[src/rtl/uart_pkg.sv]
// Shared UART constants: FSM state encodings, frame geometry and link command bytes.
package uart_pkg;

  localparam logic [2:0] IDLE  = 3'd0;
  localparam logic [2:0] START = 3'd1;
  localparam logic [2:0] DATA  = 3'd2;
  localparam logic [2:0] STOP  = 3'd3;
  localparam logic [2:0] BREAK = 3'd4;

  localparam int unsigned DATA_BITS            = 8;
  localparam int unsigned DEFAULT_CLKS_PER_BIT = 87;

  // Command byte recognised by the transmit and fetch stages.
  localparam logic [7:0] FLAG_FETCH = 8'h03;

endpackage

[src/rtl/rx_sync.sv]
// Multi-flop synchroniser for the asynchronous rx line; resets to the idle (high) level.
module rx_sync
  import uart_pkg::*;
#(
  parameter int unsigned SYNC_STAGES = 2
) (
  input  logic clk_i,
  input  logic rst_ni,
  input  logic rx_i,
  output logic rxs_o
);

  logic [SYNC_STAGES-1:0] sync_q;

  always_ff @(posedge clk_i or negedge rst_ni) begin
    if (!rst_ni) begin
      sync_q <= '1;
    end else begin
      sync_q <= {sync_q[SYNC_STAGES-2:0], rx_i};
    end
  end

  assign rxs_o = sync_q[SYNC_STAGES-1];

endmodule

[src/rtl/uart_rx.sv]
// 8N1 UART receiver, LSB first: mid-bit sampling of the synchronised line, one-cycle
// rx_do / frame_err pulses, and a BREAK state that waits out a held-low line.
module uart_rx
  import uart_pkg::*;
#(
  parameter int unsigned CLKS_PER_BIT = DEFAULT_CLKS_PER_BIT,
  parameter int unsigned SYNC_STAGES  = 2
) (
  input  logic                 clk,
  input  logic                 reset,
  input  logic                 rx,
  output logic                 rx_do,
  output logic [DATA_BITS-1:0] rx_data,
  output logic                 frame_err,
  output logic                 busy
);

  localparam int unsigned CNT_W = $clog2(CLKS_PER_BIT);
  localparam int unsigned BIT_W = $clog2(DATA_BITS);
  localparam logic [CNT_W-1:0] HALF_M1 = CNT_W'(CLKS_PER_BIT / 2 - 1);
  localparam logic [CNT_W-1:0] FULL_M1 = CNT_W'(CLKS_PER_BIT - 1);
  localparam logic [BIT_W-1:0] LAST_BIT = BIT_W'(DATA_BITS - 1);

  logic                 rxs;
  logic [2:0]           state_q, state_d;
  logic [CNT_W-1:0]     baud_q, baud_d;
  logic [BIT_W-1:0]     bit_q, bit_d;
  logic [DATA_BITS-1:0] shift_q, shift_d;
  logic [DATA_BITS-1:0] data_q, data_d;
  logic                 do_q, do_d;
  logic                 err_q, err_d;

  rx_sync #(
    .SYNC_STAGES(SYNC_STAGES)
  ) u_rx_sync (
    .clk_i (clk),
    .rst_ni(reset),
    .rx_i  (rx),
    .rxs_o (rxs)
  );

  always_comb begin
    state_d = state_q;
    baud_d  = baud_q;
    bit_d   = bit_q;
    shift_d = shift_q;
    data_d  = data_q;
    do_d    = 1'b0;
    err_d   = 1'b0;
    case (state_q)
      IDLE: begin
        if (!rxs) begin
          state_d = START;
          baud_d  = '0;
        end
      end
      START: begin
        if (baud_q == HALF_M1) begin
          baud_d  = '0;
          bit_d   = '0;
          state_d = rxs ? IDLE : DATA;
        end else begin
          baud_d = baud_q + CNT_W'(1);
        end
      end
      DATA: begin
        if (baud_q == FULL_M1) begin
          baud_d         = '0;
          shift_d[bit_q] = rxs;
          if (bit_q == LAST_BIT) begin
            state_d = STOP;
          end else begin
            bit_d = bit_q + BIT_W'(1);
          end
        end else begin
          baud_d = baud_q + CNT_W'(1);
        end
      end
      STOP: begin
        if (baud_q == FULL_M1) begin
          baud_d = '0;
          if (rxs) begin
            data_d  = shift_q;
            do_d    = 1'b1;
            state_d = IDLE;
          end else begin
            err_d   = 1'b1;
            state_d = BREAK;
          end
        end else begin
          baud_d = baud_q + CNT_W'(1);
        end
      end
      BREAK: begin
        // A held-low line must go idle before a new start bit can be recognised.
        if (rxs) begin
          state_d = IDLE;
        end
      end
      default: state_d = IDLE;
    endcase
  end

  always_ff @(posedge clk or negedge reset) begin
    if (!reset) begin
      state_q <= IDLE;
      baud_q  <= '0;
      bit_q   <= '0;
      shift_q <= '0;
      data_q  <= '0;
      do_q    <= 1'b0;
      err_q   <= 1'b0;
    end else begin
      state_q <= state_d;
      baud_q  <= baud_d;
      bit_q   <= bit_d;
      shift_q <= shift_d;
      data_q  <= data_d;
      do_q    <= do_d;
      err_q   <= err_d;
    end
  end

  assign rx_do     = do_q;
  assign frame_err = err_q;
  assign rx_data   = data_q;
  assign busy      = (state_q != IDLE);

endmodule
[config.mk]
export PLATFORM = asap7
export DESIGN_NAME = uart_rx
export DESIGN_NICKNAME = d
export VERILOG_FILES = /design/src/rtl/uart_pkg.sv /design/src/rtl/rx_sync.sv /design/src/rtl/uart_rx.sv
export SDC_FILE = /design/constraint.sdc
export NUM_CORES = 1
export LEC_CHECK = 0
export BUFFER_PORTS_ARGS = -buffer_cell BUFx3_ASAP7_75t_R
export CAP_MARGIN = 20
export CELL_PAD_IN_SITES_DETAIL_PLACEMENT = 1
export CELL_PAD_IN_SITES_GLOBAL_PLACEMENT = 1
export CORE_ASPECT_RATIO = 1.1
export CORE_MARGIN = 1
export CORE_UTILIZATION = 25
export CORNER = WC
export DETAILED_ROUTE_END_ITERATION = 8
export PLACE_DENSITY_LB_ADDON = 0.1
export SYNTH_ARGS = -nofsm -noshare
export SYNTH_HDL_FRONTEND = slang
export SYNTH_HIERARCHICAL = 1
export SYNTH_MINIMUM_KEEP_SIZE = 0
export SYNTH_SLANG_ARGS = --single-unit
[constraint.sdc]
# times in ps, capacitances in fF
create_clock -name clk -period 540 [get_ports clk]
set_clock_uncertainty 20 [all_clocks]
set_input_delay 81 -clock clk [delete_from_list [all_inputs] [get_ports clk]]
set_output_delay 81 -clock clk [all_outputs]
set_load 1 [all_outputs]
## Yosys cells after proc, flatten, opt, wreduce, memory -nomap -nowiden

Index checks and enable logic that the tools add are counted.

| operators by class | value |
|---|---|
| add/sub/neg operators | 2 |
| $mul | 0 |
| div/mod/pow operators | 0 |
| magnitude comparators | 2 |
| equal/unequal tests | 14 |
| shift-type cells | 0 |
| mux-type cells | 26 |
| bitwise gates (word level) | 0 |
| reductions and logical operators | 11 |

Operators by type and width:

| operator | count |
|---|---|
| two-way mux 3 bit | 10 |
| two-way mux 7 bit | 3 |
| one-hot mux 7 bit (3 select lines) | 1 |
| one-hot mux 3 bit (5 select lines) | 1 |
| != test 2 bit, second input constant | 6 |
| bitwise mux 8 bit | 1 |
| adder 7 x 1 -> 7 bit, second input constant | 1 |
| == test 7 x 6 -> 1 bit, second input constant | 1 |
| == test 7 bit, second input constant | 1 |
| two-way mux 1 bit | 7 |
| == test 3 x 2 -> 1 bit, second input constant | 2 |
| == test 3 bit, second input constant | 2 |
| one-hot mux 3 bit (2 select lines) | 1 |
| AND reduction 6 bit | 1 |
| nonzero test 3 bit | 2 |
| < comparator 3 x 4 -> 1 bit, second input constant | 1 |
| AND reduction 2 bit | 2 |
| AND reduction 4 bit | 1 |
| adder 3 x 1 -> 3 bit, second input constant | 1 |
| demux 1 bit (select 3 bit) | 1 |
| == test 3 x 1 -> 1 bit, second input constant | 1 |
| greater-or-equal comparator 3 x 1 -> 1 bit, second input constant | 1 |
| zero test 3 bit | 1 |
| AND reduction 3 bit | 1 |
| other kinds (5) | 5 |

| word-level totals | value |
|---|---|
| register bits | 33 |
| bits in latches | 0 |
| bits in writable memories | 0 |
| bits in read-only memories | 0 |
| input port bits | 3 |
| output and inout bits | 11 |
| memories | 0 |

## Longest topological paths before layout

| depth | value |
|---|---|
| word-level depth | 5 |
| gate-level depth with buffers | 8 |
| gate-level depth less buffers | 6 |

## Modules after synthesis

The synthesis kept the hierarchy.

Modules (own cells, without submodules):

| module | times used | cells each | area an instance (µm²) | sequential area each (µm²) |
|---|---|---|---|---|
| uart_rx | 1 | 178 | 25.034 | 11.751 |
| rx_sync | 1 | 5 | 0.948 | 0.758 |

## Worst setup path before layout

No wires, ideal clock.

| timing path | value |
|---|---|
| kind | register to register |
| from | register u_rx_sync.sync_q[1] |
| to | register baud_q[6] |
| arrival time | 375.8 ps |
| data required time | 486.5 ps |
| slack | 110.7 ps |
| cell stages (with the launch flop) | 8 |
| buffers on the path | 1 |
| cell sequence | DFFASRHQNx1 -> INVx3 -> BUFx6f -> AND3x2 -> OR5x1 -> OR4x1 -> XNOR2x1 -> AND2x4 |

| on the way | value |
|---|---|
| longest elaborated chain between the ends | 2 |

RTL lines:

| item | RTL line | source |
|---|---|---|
| start, declared | rx_sync.sv:13 | `logic [SYNC_STAGES-1:0] sync_q;` |
| start signal, assigned | rx_sync.sv:19 | `sync_q <= {sync_q[SYNC_STAGES-2:0], rx_i};` |
| != test 2 bit (no source line) | n/a |  |
| AND reduction 2 bit (no source line) | n/a |  |
| end signal, assigned | uart_rx.sv:115 | `baud_q <= baud_d;` |
| end, declared | uart_rx.sv:26 | `logic [CNT_W-1:0] baud_q, baud_d;` |

Every way passes these cells.
A chain may end at the register's enable or synchronous reset.

## Worst setup path after layout

| timing path | value |
|---|---|
| from | register state_q[2] |
| to | register baud_q[6] |

| on the way | value |
|---|---|
| longest elaborated chain between the ends | 4 |
| elaborated cells between the ends (all ways) | 9 |

RTL lines:

| item | RTL line | source |
|---|---|---|
| start, declared | uart_rx.sv:25 | `logic [2:0] state_q, state_d;` |
| start signal, assigned | uart_rx.sv:114 | `state_q <= state_d;` |
| == test 3 x 2 -> 1 bit | uart_rx.sv:50 | `case (state_q)` |
| OR reduction 2 bit (no source line) | n/a |  |
| nonzero test 3 bit (no source line) | n/a |  |
| AND reduction 2 bit (no source line) | n/a |  |

Several ways; a longest one is shown, not always the timed one.

==> run metrics <==
CP cell instances INVx1, OR5x1, OR4x1, XNOR2x1, AND2x4; H-tree levels 2; Avg WL per Cell 1.542 um; die width 11.72 um; Final Cell Area 31.11 um2; reg2reg start state_q[2]; detailed-route wire length 481 um; CTS clk-pin slew, worst paths 55 ps; pre-CTS setup slack 95.52 ps; Final WS setup 84.11 ps; post_cts resized 0; Diodes inserted 0; Seq/Total Area, Yosys 0.4815; Num CTS Buffers 5; Cell Rows 39; endpoints failing hold 0; Slew HR 0.5183; post-CTS setup buffers 0; setup TNS 0 ps; vias per inst 5.487; Post-DP HPWL 357.1 um; Hold Path Class input port to asynchronous set/reset pin; First-pass DRT Iterations 3; Arrival @ worst endpoint 486 ps; GPL Wtd Cong 0.5179; Die H 12.69 um; fin crit share 0.8442; Initial Util 0.2553; total number of vias 1712; grt ovf 0; Area Overhead vs Synth 19.75%; worst vdd ir 1.280 mV; Final Critical Period 455.9 ps; M4 routed WL 22 um; core area 101.8 um2; unrepaired setup endpoints after global routing false; Synth Register Bits 33; max cap viols 0; Max Freq 2194 MHz; Synth cell types 30; Worst Reg-to-Reg Cells 5; GRT Total Usage 0.04305; vias in the first global route 1645; endpoint class of the critical path register; drt drc 0; crit start category register; leakage power total 310.1 nW; syn_area_per_cell 0.1420 um2; WL M3 247 um; Post-Syn Area 25.98 um2; Root Driver BUFx2; Ys Warns 33; Setup Crit Path Kind register to register; largest net degree at the start of global routing 34; worst slew pin tran 154.2 ps; Mapped Cells 183; Crit path required time 570 ps; pins over their slew limit 0; CTS tree built; CP max FO 7; IO Pins 14; antenna viol nets, final 0; setup violators final 0; share of post-route cells with drive strength above 1 0.2308; DR iter-0 viols 42; FF-to-FF setup slack 84 ps; slowest CP cell DFFASRHQNx1; number of port buffers 13; Clock Latency Late Sink 79 ps; fill count 592; CTS sink cnt 33; Clock Path Buffers 2; Tot Pwr 154.6 uW; worst stage delay on the critical path 120 ps; die area 148.8 um2; nets 236; status finished clean; wire length on M2 200 um; FF-to-FF End baud_q[6]; placed inst area 30.20 um2; first-pass GRT wire length 815 um; PD cells 4969 nW/um2
==> synth_stat cells <==
cell | number | area (um2)
DFFASRHQNx1 | 33 | 12.51
INVx1 | 26 | 1.137
NAND2x1 | 20 | 1.750
AND3x1 | 13 | 1.137
OA21x2 | 10 | 1.021
OR3x1 | 9 | 0.7873
AND4x1 | 8 | 0.8165
AO21x1 | 8 | 0.6998
AOI21x1 | 7 | 0.8165
AND2x2 | 6 | 0.5249
NOR2x1 | 5 | 0.4374
OR2x2 | 5 | 0.4374
OR4x1 | 5 | 0.5103
AND5x1 | 4 | 0.4666
BUFx6f | 3 | 0.4374
OAI21x1 | 3 | 0.3499
AO221x1 | 2 | 0.2916
BUFx2 | 2 | 0.1458
INVx3 | 2 | 0.1458
TIEHIx1 | 2 | 0.08748
AND2x4 | 1 | 0.1458
AND3x2 | 1 | 0.1021
AO31x2 | 1 | 0.2333
AOI211x1 | 1 | 0.1750
BUFx3 | 1 | 0.08748
BUFx4f | 1 | 0.1166
NAND3x1 | 1 | 0.1604
OR5x1 | 1 | 0.1166
XNOR2x1 | 1 | 0.1750
XNOR2x2 | 1 | 0.1604
==> worst max-delay path by stage <==
stage	startpoint	end	slack, ps	cells after the start
after floorplan	u_rx_sync/sync_q[1]	baud_q[6]	111	7
after global placement	state_q[2]	baud_q[6]	92	5
after detailed placement	state_q[2]	baud_q[6]	96	5
after CTS	state_q[2]	baud_q[6]	80	5
after global routing	state_q[2]	baud_q[6]	69	5
final	state_q[2]	baud_q[6]	84	5
==> state kept, by name, indices dropped and copies added (netlist names) <==
register / cells
rx_do: 1
shift_q: 8
frame_err: 1
u_rx_sync/sync_q: 2
bit_q: 3
baud_q: 7
rx_data: 8
state_q: 3
==> cells in the final DEF (no fill, tap or decap) <==
cell	count
DFFASRHQNx1	33
TIEHIx1	33
INVx1	26
NAND2x1	20
BUFx3	14
AND3x1	13
OA21x2	10
BUFx2	10
OR3x1	9
AND4x1	8
AO21x1	8
AOI21x1	7
AND2x2	6
NOR2x1	5
OR2x2	5
OR4x1	5
AND5x1	4
OAI21x1	3
INVx3	3
AO221x1	2
AOI211x1	1
NAND3x1	1
AND3x2	1
OR5x1	1
XNOR2x1	1
AND2x4	1
AO31x2	1
XNOR2x2	1
BUFx8	1
INVx4	1
==> stage by stage <==
step / utilization / std cells / hold slack, ps
after floorplan: - / 214 / 18.16
after global placement: 0.2967 / 301 / 54.26
after detailed placement: 0.2967 / 301 / 55.83
after CTS: 0.3057 / 312 / 18.00
after global routing: 0.3057 / 312 / 14.89
final: 0.3057 / 312 / 15.16
==> routing by layer <==
metal / vias up / part of all wire / GRT usage
M1: 680 / - / -
M2: 978 / 0.42 / 0.09215
M3: 43 / 0.51 / 0.08939
M4: 11 / 0.046 / 0.01467
M5: 0 / 0.021 / 0.01350
M6: 0 / 0 / 0
M7: - / 0 / 0
==> final cells by class <==
class,count,area (um2),area share
Tap cell,78,2.274,0.07310
Tie cell,33,1.443,0.04639
Inverter,28,1.283,0.04124
Timing Repair Buffer,19,1.589,0.05108
Clock inverter,2,0.1604,0.005155
Clock buffer,6,0.5395,0.01734
Sequential cell,33,12.51,0.4021
Multi-Input combinational cell,113,11.31,0.3636
==> repair_timing <==
item                       in CTS  in global routing
hold endpoints to repair       32                  0
hold buffers                    3                  0
setup endpoints to repair       0                  0
==> critical path: cells and delay by family (launching register included) <==
| kind | cells | cell delay (ps) |
|---|---|---|
| XOR/XNOR | 1 | 24 |
| buffers and inverters | 1 | 52 |
| flip-flops | 1 | 120 |
| AND/OR/NAND/NOR | 3 | 209 |
==> report_power, final <==
group	switching, mW	internal, mW	total [mW]
registers	0.00551	0.0435	0.0491
logic	0.0399	0.0308	0.0709
clock network	0.0209	0.0137	0.0346
==> logic make-up (layout without fill, tap and decap cells) <==
logic type	Yosys count	after routing	share of synthesized area
AOI/OAI and AO/OA	32	32	0.1380
buffers and inverters	35	55	0.07969
other	2	33	0.003367
xor gates and xnor gates	2	2	0.01291
and+or+nand+nor	79	79	0.2845
DFF	33	33	0.4815
(Power assumes the default switching activity.)
